## src/rtl/hdx_wire_ctrl.sv

```systemverilog
// Half-duplex single-wire controller: sends one UART-framed command byte through a
// clocked bidirectional pad buffer, releases the wire, optionally receives one reply byte.
// Latency: DONE at cycle 2+10*DIV after START (TX only); START is ignored while busy (no queueing).
// Ports:
//   CLK, RST          clock (rising edge), asynchronous active-high reset
//   START             begin transaction, sampled only in IDLE
//   TX_DATA, RX_EXPECT command byte / response-wanted flag, captured with START
//   PAD_O             registered wire value from the pad buffer
//   PAD_I, PAD_EN     pad buffer data and output enable (PAD_EN=1 drives the wire)
//   PAD_CE            pad buffer clock enable, 1 from the first clock after reset
//   BUSY, DONE        transaction in progress / one-cycle completion pulse
//   ERR, RX_DATA      00 ok, 01 RX timeout, 10 RX framing; last good received byte
module hdx_wire_ctrl #(
  parameter int DIV     = 4,   // CLK cycles per bit, >= 2
  parameter int TURN    = 2,   // bit periods of wire release before hunting, >= 1
  parameter int TIMEOUT = 16   // bit periods allowed to find a start bit
) (
  input  logic       CLK,
  input  logic       RST,
  input  logic       START,
  input  logic [7:0] TX_DATA,
  input  logic       RX_EXPECT,
  input  logic       PAD_O,
  output logic       PAD_I,
  output logic       PAD_EN,
  output logic       PAD_CE,
  output logic       BUSY,
  output logic       DONE,
  output logic [1:0] ERR,
  output logic [7:0] RX_DATA
);

  localparam int TO_MAX = ((TIMEOUT > TURN) ? TIMEOUT : TURN) * DIV;
  localparam int TO_W   = (TO_MAX > 1) ? $clog2(TO_MAX) : 1;
  localparam int CNT_W  = $clog2(DIV);

  localparam logic [CNT_W-1:0] CNT_BIT  = CNT_W'(DIV - 1);
  localparam logic [CNT_W-1:0] CNT_HALF = CNT_W'(DIV / 2 - 1);
  localparam logic [TO_W-1:0]  TO_TURN  = TO_W'(TURN * DIV - 1);
  localparam logic [TO_W-1:0]  TO_HUNT  = TO_W'(TIMEOUT * DIV - 1);

  typedef enum logic [2:0] {
    S_IDLE, S_PRE, S_TX, S_TURN, S_HUNT, S_RX, S_FIN
  } state_t;

  state_t           r_state, w_next;
  logic [CNT_W-1:0] r_cnt;
  logic [3:0]       r_bit;
  logic [TO_W-1:0]  r_to;
  logic [7:0]       r_tx;
  logic             r_rxe;
  logic [7:0]       r_sh;
  logic [1:0]       r_err;
  logic [7:0]       r_rx_data;
  logic             r_ce;

  logic       w_pad_i, w_pad_en, w_busy, w_done;
  logic       w_cnt0;
  logic [9:0] w_frame;

  assign w_cnt0  = (r_cnt == '0);
  assign w_frame = {1'b1, r_tx, 1'b0};

  always_ff @(posedge CLK or posedge RST) begin
    if (RST) r_state <= S_IDLE;
    else     r_state <= w_next;
  end

  // Outputs decode straight from the state register so an async reset
  // releases the wire and drops BUSY without waiting for a clock.
  always_comb begin
    w_next   = r_state;
    w_pad_i  = 1'b1;
    w_pad_en = 1'b0;
    w_busy   = 1'b1;
    w_done   = 1'b0;
    case (r_state)
      S_IDLE: begin
        w_busy = 1'b0;
        if (START) w_next = S_PRE;
      end
      // PAD_I=1 with the driver off loads the buffer's output register with
      // idle-high before PAD_EN rises.
      S_PRE: w_next = S_TX;
      S_TX: begin
        w_pad_en = 1'b1;
        w_pad_i  = w_frame[r_bit];
        if (w_cnt0 && r_bit == 4'd9) w_next = r_rxe ? S_TURN : S_FIN;
      end
      S_TURN: if (r_to == '0) w_next = S_HUNT;
      S_HUNT: begin
        if (!PAD_O)           w_next = S_RX;
        else if (r_to == '0)  w_next = S_FIN;
      end
      S_RX: begin
        if (w_cnt0) begin
          if (r_bit == 4'd0 && PAD_O) w_next = S_HUNT;  // start-bit glitch
          else if (r_bit == 4'd9)     w_next = S_FIN;
        end
      end
      S_FIN: begin
        w_busy = 1'b0;
        w_done = 1'b1;
        w_next = S_IDLE;
      end
      default: w_next = S_IDLE;
    endcase
  end

  always_ff @(posedge CLK or posedge RST) begin
    if (RST) begin
      r_cnt     <= '0;
      r_bit     <= '0;
      r_to      <= '0;
      r_tx      <= '0;
      r_rxe     <= 1'b0;
      r_sh      <= '0;
      r_err     <= 2'b00;
      r_rx_data <= '0;
      r_ce      <= 1'b0;
    end else begin
      r_ce <= 1'b1;
      case (r_state)
        S_IDLE: begin
          if (START) begin
            r_tx  <= TX_DATA;
            r_rxe <= RX_EXPECT;
            r_err <= 2'b00;
          end
        end
        S_PRE: begin
          r_cnt <= CNT_BIT;
          r_bit <= '0;
        end
        S_TX: begin
          if (w_cnt0) begin
            r_cnt <= CNT_BIT;
            if (r_bit == 4'd9) r_to  <= TO_TURN;
            else               r_bit <= r_bit + 4'd1;
          end else begin
            r_cnt <= r_cnt - 1'b1;
          end
        end
        S_TURN: begin
          if (r_to == '0) r_to <= TO_HUNT;
          else            r_to <= r_to - 1'b1;
        end
        // The timeout counter is frozen while a start bit is being verified
        // and resumes from where it was if that start turns out to be a glitch.
        S_HUNT: begin
          if (!PAD_O) begin
            r_cnt <= CNT_HALF;
            r_bit <= '0;
          end else if (r_to == '0) begin
            r_err <= 2'b01;
          end else begin
            r_to <= r_to - 1'b1;
          end
        end
        S_RX: begin
          if (w_cnt0) begin
            r_cnt <= CNT_BIT;
            if (r_bit == 4'd0) begin
              r_bit <= 4'd1;
            end else if (r_bit != 4'd9) begin
              r_sh  <= {PAD_O, r_sh[7:1]};  // LSB arrives first
              r_bit <= r_bit + 4'd1;
            end else if (PAD_O) begin
              r_rx_data <= r_sh;
              r_err     <= 2'b00;
            end else begin
              r_err <= 2'b10;
            end
          end else begin
            r_cnt <= r_cnt - 1'b1;
          end
        end
        default: ;
      endcase
    end
  end

  assign PAD_I   = w_pad_i;
  assign PAD_EN  = w_pad_en;
  assign PAD_CE  = r_ce;
  assign BUSY    = w_busy;
  assign DONE    = w_done;
  assign ERR     = r_err;
  assign RX_DATA = r_rx_data;

endmodule

```

## config.mk

```make
export PLATFORM = ihp-sg13g2
export DESIGN_NAME = hdx_wire_ctrl
export DESIGN_NICKNAME = d
export VERILOG_FILES = /design/src/rtl/hdx_wire_ctrl.sv
export SDC_FILE = /design/constraint.sdc
export NUM_CORES = 1
export LEC_CHECK = 0
export BUFFER_PORTS_ARGS = -buffer_cell sg13g2_buf_1
export CAP_MARGIN = 10
export CORE_ASPECT_RATIO = 1.4
export CORE_UTILIZATION = 30
export DETAILED_ROUTE_END_ITERATION = 16
export PLACE_DENSITY_LB_ADDON = 0.12
export SKIP_CTS_REPAIR_TIMING = 1
export SLEW_MARGIN = 10
export SYNTH_ARGS = -nofsm -noshare
export SYNTH_HDL_FRONTEND = slang
export SYNTH_SLANG_ARGS = --single-unit
```

## constraint.sdc

```tcl
create_clock -name CLK -period 2.6 [get_ports CLK]
set_input_delay 0.52 -clock CLK [delete_from_list [all_inputs] [get_ports CLK]]
set_output_delay 0.52 -clock CLK [all_outputs]
set_load 0.01 [all_outputs]
```

==> results.py, run 1 <==
metrics = {
    "run_status": {
        "status": "finished, final reports clean",
    },
    "sta": {
        "slew_headroom_pct": 85.2,
        "finalCritPeriodShare_pct": 67.6,
        "fanout_violations": 0,
        "setup-violations-final": 0,
        "final_hold_viol_count": 0,
        "rsz0062_at_grt": "no",
        "fin_tns_setup_ns": 0,
        "tightest_slew_ns": 0.370,
        "final.min_clock_period_ns": 1.76,
        "fmax_ghz": 0.569,
        "holdWs_ns": 0.295,
        "final_max_slew_viol_count": 0,
        "finalClockSkew_ns": 0.00803,
    },
    "global_routing": {
        "grt_use_total_pct": 4.51,
        "grt_antenna_before_repair": 0,
        "grt_pass1_wl_um": 11300,
        "grt_start_max_net_pins": 9,
        "grt_pass1_vias": 1801,
        "grt_remaining_overflow": 0,
    },
    "power_and_ir_drop": {
        "powerDensity_nw_per_um2": 494,
        "power_leakage_nw": 548,
        "ir_drop_v": 0.00221,
    },
    "worst_setup_path": {
        "critical_path_required_ns": 2.08,
        "crit_type": "reg2out",
        "cp_slowest_cell": "dfrbpq_1",
        "crit_chain": "buf_1, mux2_1, a22oi_1, o21ai_1, nand2_1, nand3_1, buf_1",
        "cp.arrival_ns": 1.24,
        "end_kind": "output port",
        "cp-start-kind": "flip-flop",
        "crit_top_cell": "buf_1",
        "cp_max_fo": 8,
        "cp_slowest_stage_delay_ns": 0.22,
    },
    "detailed_routing": {
        "drt-metal2-wl_um": 3880,
        "drt_iter0_drc": 76,
        "dr.pass1.iters": 4,
        "avgViaCountPerCell": 6.23,
        "via_count": 1682,
        "metal3WireLength_um": 2940,
        "ant_nets": 0,
        "drc": 0,
        "wl_per_cell_um": 25.8,
        "drt-total-wl_um": 6980,
        "wl_metal4_um": 147,
    },
    "cts": {
        "cts.sinks": 43,
        "cts_root_buf": "buf_4",
        "cts_tree": "done",
        "cts_inserted_buffers": 9,
        "path_clk_slew_ns": 0.04,
        "cts.path.max_buffers": 2,
        "htree_levels": 3,
        "clk_latency_ns": 0.24,
    },
    "logic_synthesis": {
        "synth.area.top_cells": "dfrbpq_1 52%, mux2_1 13%, o21ai_1 5.2%",
        "synthDistinctLibCells": 29,
        "syn_avg_cell_area_um2": 18.1,
        "synthCells": 224,
        "yosys_warnings": 1,
        "syn_nets": 237,
        "synth_top_area_share_pct": 52.0,
        "netlist_area_um2": 4050,
        "ys_seq_area_share_pct": 52.0,
        "yosys.area.top_type": "dfrbpq_1",
        "ys_ff_latch": 43,
    },
    "place": {
        "hpwl_um": 5290,
        "gp_congestion": 0.472,
        "io_buffers": 27,
        "dpl.cell_count": 256,
    },
    "min_path": {
        "holdCritPathClass": "reg2reg",
    },
    "floorplanning": {
        "die_w_um": 133,
        "core_um2": 13000,
        "num_rows": 35,
        "ios": 28,
        "dieArea_um2": 23000,
        "die_h_um": 172,
        "taps": 0,
        "start_util_pct": 31.3,
    },
    "finish": {
        "num_antenna_cells": 0,
        "nFillCells": 863,
        "instances_no_fill": 270,
        "final_net_count": 280,
        "syn_to_final_growth_pct": 8.83,
        "mostFrequentLayoutCells": "43 x dfrbpq_1, 43 x buf_1, 29 x mux2_1",
        "seq_area_um2": 2110,
        "multi_input_area_um2": 1740,
        "drive_gt1_share_pct": 4.44,
    },
    "job": {
        "cap_violations": 0,
    },
}
## metal layers
| metal | up-vias | global-route usage, % | part of all wire [%] |
|---|---|---|---|
| Metal5 | - | 0 | 0 |
| Metal4 | 0 | 0 | 2.1 |
| Metal1 | 909 | - | - |
| Metal3 | 31 | 6.80 | 42 |
| Metal2 | 742 | 11.9 | 56 |
## state kept, by name, summed over array words and instances (netlist names)
signal   flops
PAD_CE       1
r_to         6
ERR          2
r_cnt        2
r_tx         8
r_state      3
r_bit        4
RX_DATA      8
r_sh         8
r_rxe        1
## where the power goes
| part | internal, W | switching, W |
|---|---|---|
| combinational | 0.000311 | 0.000339 |
| sequential | 0.00113 | 0.000106 |
| clock | 0.000133 | 0.000157 |
## critical path: cells and delay by family (launching register included)
family          cells  cell delay, ns
compound gates      2            0.16
buf+inv             2            0.30
flops               1            0.22
mux                 1            0.20
simple gates        2            0.13
## synthesized netlist by cell type
master / n
dfrbpq_1: 43
mux2_1: 29
o21ai_1: 23
nand2_1: 15
nor2_1: 15
inv_1: 13
nand2b_1: 10
a21oi_1: 8
nand3_1: 8
a22oi_1: 7
buf_2: 6
nor2b_1: 5
or2_1: 5
or3_1: 5
a221oi_1: 4
buf_1: 4
nand3b_1: 4
nor3_1: 4
nor4_1: 3
a21o_1: 2
and2_1: 2
nor2_2: 2
and4_1: 1
buf_4: 1
buf_8: 1
mux4_1: 1
tiehi: 1
xnor2_1: 1
xor2_1: 1
## through the flow
step	area (um2)	power, W	util, %	setup WS [ns]
after floorplan	4050	0.00175	-	1.12
after global placement	4250	0.00190	32.8	0.997
after detailed placement	4250	0.00190	32.8	0.928
after CTS	4410	0.00220	34.0	0.802
after global routing	4410	0.00231	34.0	0.692
final	4410	0.00218	34.0	0.843
## cell families (layout without fill, tap and decap cells)
group	Yosys count	count (layout)	synth area share, %
xor+xnor	2	2	0.717
other cells	1	1	0.179
flops	43	43	52.0
simple gates	79	79	17.5
compound gates	44	44	10.9
buf+inv	25	71	4.75
mux	30	30	13.9
## final cells by class
type / count / share of cell area, %
inverter: 13 / 1.61
timing repair buffer: 44 / 7.29
sequential: 43 / 47.8
clock inverter: 5 / 0.618
multi-input combinational: 155 / 39.6
tie: 1 / 0.165
clock buffer: 9 / 2.96
## worst paths after layout
kind                             from  endpoint  slack (ns)  depth (start not counted)
max                          r_bit[0]     PAD_I        0.84                          7
min                            ERR[0]    ERR[0]        0.30                          2
max reg2reg                r_state[0]    ERR[1]        1.12                          7
min reg2reg                    ERR[0]    ERR[0]        0.30                          2
max in group asynchronous         RST   r_tx[0]        1.45                          4
min in group asynchronous         RST   r_sh[7]        0.59                          2
(Power assumes the default switching activity.)
==> inputs of run 2 (changes only) <==
==> constraint.sdc (replaced) <==
create_clock -name CLK -period 1.6 [get_ports CLK]
set_input_delay 0.32 -clock CLK [delete_from_list [all_inputs] [get_ports CLK]]
set_output_delay 0.32 -clock CLK [all_outputs]
set_load 0.01 [all_outputs]
==> run 2 against run 1 <==
Cell area grew 1.4%. Worst setup slack worse by 0.72 ns. Critical endpoint unchanged. Highest routed layer unchanged. Clock skew decreased by 0.0025 ns. Non-clock buffer count grew 5. Total power rose by 64%. Combinational power is 66% higher. Routed wire length down 2.2%. Sequential cell count unchanged. Count of clock-buffer cells in the layout did not move. Hold slack got worse by 0.023 ns.
==> results.py, run 2 (same netlist as run 1, synthesis figures left out) <==
metrics = {
    "finish": {
        "final_net_count": 285,
        "num_antenna_cells": 0,
        "nFillCells": 846,
        "mostFrequentLayoutCells": "46 x buf_1, 43 x dfrbpq_1, 29 x mux2_1",
        "drive_gt1_share_pct": 5.09,
        "syn_to_final_growth_pct": 10.3,
        "final_common_cell": "buf_1",
        "finalCoreUtilization_pct": 34.5,
    },
    "worst_setup_path": {
        "cp_max_fo": 7,
        "cp-startpoint": "r_bit[0]",
        "crit_chain": "buf_4, mux2_1, a22oi_1, o21ai_1, nand2_1, nand3_1, buf_1",
        "r2r_end": "r_to[1]",
        "cp_num_cells": 7,
        "r2r_cells": 6,
        "critical_path_required_ns": 1.28,
        "r2r-start": "r_to[2]",
        "end_kind": "output port",
        "crit_type": "reg2out",
        "cp_num_buf_inv": 2,
        "cp-start-kind": "flip-flop",
        "cp_slowest_cell": "dfrbpq_1",
        "cp_slowest_stage_delay_ns": 0.23,
        "crit_path_end": "PAD_I",
        "rrSetupSlack_ns": 0.22,
        "cp.arrival_ns": 1.15,
        "cp_top_family": "buffers and inverters",
    },
    "run_status": {
        "status": "finished, final reports clean",
    },
    "detailed_routing": {
        "avgViaCountPerCell": 6.06,
        "ant_nets": 0,
        "drc": 0,
        "dr.pass1.iters": 4,
        "drt_iter0_drc": 73,
        "wl_per_cell_um": 24.8,
        "drt-total-wl_um": 6820,
        "via_count": 1667,
    },
    "sta": {
        "slew_headroom_pct": 82.8,
        "finalClockSkew_ns": 0.00550,
        "finalCritPeriodShare_pct": 92.1,
        "final.min_clock_period_ns": 1.47,
        "fin_tns_setup_ns": 0,
        "tightest_slew_ns": 0.431,
        "fmax_ghz": 0.678,
        "final_hold_viol_count": 0,
        "final_max_slew_viol_count": 0,
        "fanout_violations": 0,
        "setup-violations-final": 0,
    },
    "floorplanning": {
        "ios": 28,
        "die_w_um": 133,
        "taps": 0,
        "die_h_um": 172,
        "num_rows": 35,
        "start_util_pct": 31.3,
        "core_um2": 13000,
        "dieArea_um2": 23000,
    },
    "job": {
        "cap_violations": 0,
    },
    "cts": {
        "cts_inserted_buffers": 9,
        "path_clk_slew_ns": 0.05,
        "clk_latency_ns": 0.23,
        "cts.path.max_buffers": 2,
        "cts.sinks": 43,
        "cts_tree": "done",
        "cts_root_buf": "buf_4",
        "htree_levels": 3,
    },
    "power_and_ir_drop": {
        "ir_drop_v": 0.00599,
        "p_total_w": 0.00356,
        "powerDensity_nw_per_um2": 798,
        "power_leakage_nw": 549,
    },
    "global_routing": {
        "grt_remaining_overflow": 0,
        "grt_use_total_pct": 4.41,
        "grt_antenna_before_repair": 0,
        "grt_start_max_net_pins": 9,
        "grt_pass1_wl_um": 11100,
        "grt_pass1_vias": 1775,
    },
    "min_path": {
        "holdCritPathClass": "in2reg",
    },
    "place": {
        "gp_congestion": 0.472,
        "hpwl_um": 5260,
        "io_buffers": 27,
    },
}
## run 2: metrics by stage
step | area, um2 | setup slack, ns | hold slack (ns) | instances
6_report | 4470 | 0.126 | 0.272 | 275
5_1_grt | 4470 | -0.00644 | 0.242 | 275
4_1_cts | 4460 | 0.0208 | 0.256 | 275
3_5_place_dp | 4300 | 0.174 | 0.281 | 261
3_3_place_gp | 4300 | 0.220 | 0.285 | 261
2_1_floorplan | 4050 | 0.322 | 0.272 | 224
## run 2: worst min path at each step
| stage | endpoint | startpoint | cells after the start |
|---|---|---|---|
| final | r_rxe | RX_EXPECT | 2 |
| after detailed placement | ERR[0] | ERR[0] | 2 |
| after CTS | r_tx[2] | TX_DATA[2] | 2 |
| after global placement | ERR[0] | ERR[0] | 2 |
| after global routing | r_tx[6] | TX_DATA[6] | 2 |
| after floorplan | r_to[5] | r_to[5] | 1 |
## run 2: area by class of cell
cell class	count	area, um2	share of cell area (%)
sequential	43	2110	47.2
multi-input combinational	155	1740	39.0
timing repair buffer	49	381	8.53
clock buffer	9	131	2.92
inverter	13	70.8	1.58
clock inverter	5	27.2	0.609
tie	1	7.26	0.162
## run 2: worst reg2reg max path, delay by kind of cell (launching register included)
| family | cells | stage delay, ns |
|---|---|---|
| buffers and inverters | 1 | 0.18 |
| AND/OR/NAND/NOR | 3 | 0.40 |
| flip-flops | 1 | 0.22 |
| AO/OA/AOI/OAI | 2 | 0.47 |
## run 2: power breakdown
part / total (W) / internal, W / switching, W
Clock: 0.000476 / 0.000216 / 0.000259
Combinational: 0.00108 / 0.000528 / 0.000555
Sequential: 0.00200 / 0.00184 / 0.000165
## run 2: layer usage
metal / up-vias / track usage, % / wire (um)
Metal2: 735 / 11.6 / 3980
Metal5: - / 0 / 0
Metal4: 0 / 0 / 47
Metal1: 916 / - / -
Metal3: 16 / 6.68 / 2800
==> inputs of run 3 (changes only) <==
--- a/config.mk
+++ b/config.mk
@@ -8,8 +8,9 @@
 export BUFFER_PORTS_ARGS = -buffer_cell sg13g2_buf_1
 export CAP_MARGIN = 10
 export CORE_ASPECT_RATIO = 1.4
-export CORE_UTILIZATION = 30
+export CORE_UTILIZATION = 52
 export DETAILED_ROUTE_END_ITERATION = 16
+export GPL_TIMING_DRIVEN = 0
 export PLACE_DENSITY_LB_ADDON = 0.12
 export SKIP_CTS_REPAIR_TIMING = 1
 export SLEW_MARGIN = 10
==> run 3 against run 2 <==
Utilization rose by 26 points. Largest power group unchanged. Worst setup slack lost 0.013 ns. First-iteration DRC count is 90% higher. Highest routed layer is now Metal5. Critical path type unchanged. Largest cell class unchanged. Routed wire length fell by 4.6%. Clock power is 4% lower. Non-clock buffer count increased by 6.
==> results.py, run 3 (same netlist as run 1, synthesis figures left out) <==
metrics = {
    "run_status": {
        "status": "finished, final reports clean",
    },
    "cts": {
        "path_clk_slew_ns": 0.05,
        "cts_root_buf": "buf_4",
        "cts_tree": "done",
        "cts.path.max_buffers": 2,
        "htree_levels": 3,
        "cts.sinks": 43,
        "clk_latency_ns": 0.22,
        "cts_inserted_buffers": 9,
    },
    "floorplanning": {
        "dieArea_um2": 15300,
        "die_w_um": 110,
        "start_util_pct": 53.7,
        "num_rows": 27,
        "ios": 28,
        "taps": 0,
        "die_h_um": 139,
        "core_um2": 7540,
    },
    "detailed_routing": {
        "ant_nets": 0,
        "via_count": 1739,
        "drc": 0,
        "wl_per_cell_um": 23.2,
        "avgViaCountPerCell": 6.19,
        "drt-total-wl_um": 6510,
        "dr.pass1.iters": 4,
        "drt_iter0_drc": 139,
    },
    "place": {
        "io_buffers": 27,
        "dpl_worst_slack_ns": 0.0758,
        "hpwl_um": 5070,
        "placed_cell_area_um2": 4360,
        "gp_congestion": 0.495,
    },
    "worst_setup_path": {
        "cp_max_fo": 8,
        "critical_path_required_ns": 1.28,
        "r2r_end": "r_sh[1]",
        "crit_path_end": "DONE",
        "cp-start-kind": "flip-flop",
        "r2r_cells": 8,
        "crit_type": "reg2out",
        "rrSetupSlack_ns": 0.21,
        "r2r-start": "r_bit[0]",
        "cp-startpoint": "r_state[0]",
        "cp.arrival_ns": 1.17,
        "end_kind": "output port",
    },
    "power_and_ir_drop": {
        "power_leakage_nw": 209,
        "ir_drop_v": 0.00629,
        "seq_power_share_pct": 54.8,
        "swShare_pct": 27.0,
        "p_comb_share_pct": 32.5,
        "intPower_w": 0.00263,
        "powerDensity_nw_per_um2": 794,
        "power_switching_w": 0.000974,
        "p_clk_share_pct": 12.7,
    },
    "sta": {
        "slew_headroom_pct": 86.0,
        "finalCritPeriodShare_pct": 92.9,
        "setup-violations-final": 0,
        "rsz0062_at_grt": "no",
        "fin_ws_ns": 0.114,
        "final_hold_viol_count": 0,
        "fanout_violations": 0,
        "final_max_slew_viol_count": 0,
        "fmax_ghz": 0.673,
        "tightest_slew_ns": 0.352,
        "holdWs_ns": 0.278,
        "finalClockSkew_ns": 0.00369,
        "final.min_clock_period_ns": 1.49,
    },
    "finish": {
        "multi_input_area_um2": 1750,
        "seq_area_um2": 2110,
        "drive_gt1_share_pct": 8.54,
        "syn_to_final_growth_pct": 12.1,
        "num_antenna_cells": 0,
        "nFillCells": 413,
        "mostFrequentLayoutCells": "43 x dfrbpq_1, 43 x buf_1, 29 x mux2_1",
        "fin_area_um2": 4540,
        "final_net_count": 291,
    },
    "global_routing": {
        "grt_antenna_before_repair": 0,
        "grt_remaining_overflow": 0,
        "grt_use_total_pct": 6.40,
        "grt_pass1_vias": 1741,
        "grt_start_max_net_pins": 9,
        "grt_pass1_wl_um": 10700,
    },
    "min_path": {
        "holdCritPathClass": "in2reg",
    },
    "job": {
        "cap_violations": 0,
    },
}
[run 3: how the worst min path moves through the flow]
| stage | from | to | slack, ns | cells past startpoint |
|---|---|---|---|---|
| 3_3_place_gp | ERR[0] | ERR[0] | 0.28 | 2 |
| 6_report | RX_EXPECT | r_rxe | 0.28 | 2 |
| 4_1_cts | RX_EXPECT | r_rxe | 0.27 | 2 |
| 3_5_place_dp | ERR[0] | ERR[0] | 0.29 | 2 |
| 2_1_floorplan | r_to[5] | r_to[5] | 0.27 | 1 |
| 5_1_grt | RX_EXPECT | r_rxe | 0.26 | 2 |
[run 3: cell type report]
cell class | instances | share of cell area, %
Sequential cell | 43 | 46.4
Tie cell | 1 | 0.160
Inverter | 13 | 1.56
Clock inverter | 5 | 0.600
Multi-Input combinational cell | 155 | 38.6
Clock buffer | 9 | 2.88
Buffer | 12 | 2.68
Timing Repair Buffer | 43 | 7.15
[run 3: power groups by stage]
| stage | Sequential (W) | Clock [W] | Combinational [W] |
|---|---|---|---|
| after CTS | 0.00198 | 0.000473 | 0.00116 |
| final | 0.00197 | 0.000457 | 0.00117 |
| after detailed placement | 0.00200 | 0 | 0.00114 |
| after global routing | 0.00200 | 0.000515 | 0.00131 |
| after floorplan | 0.00196 | 0 | 0.000889 |
| after global placement | 0.00199 | 0 | 0.00109 |
[run 3: worst max-delay path, cell delays in order, from the launching register on]
cell	delay [ns]
dfrbpq_1	0.19
buf_4	0.10
buf_2	0.12
buf_1	0.12
buf_1	0.16
nand2b_1	0.12
nor2_1	0.04
buf_1	0.09
[run 3: through the flow]
stage	cells	utilization (%)	total power [W]	setup TNS (ns)
final	281	60.2	0.00360	0
after global routing	281	60.2	0.00383	0
after floorplan	224	-	0.00285	0
after detailed placement	267	57.8	0.00314	0
after global placement	251	56.3	0.00308	-0.145
after CTS	281	59.9	0.00361	0
[run 3: per-layer routing]
metal | vias to the layer above | part of all wire (%) | wire length (um) | GRT usage, %
Metal1 | 927 | - | - | -
Metal2 | 780 | 57 | 3700 | 18.1
Metal3 | 30 | 41 | 2660 | 8.80
Metal4 | 2 | 2.2 | 146 | 0.0318
Metal5 | - | 0.046 | 3 | 0
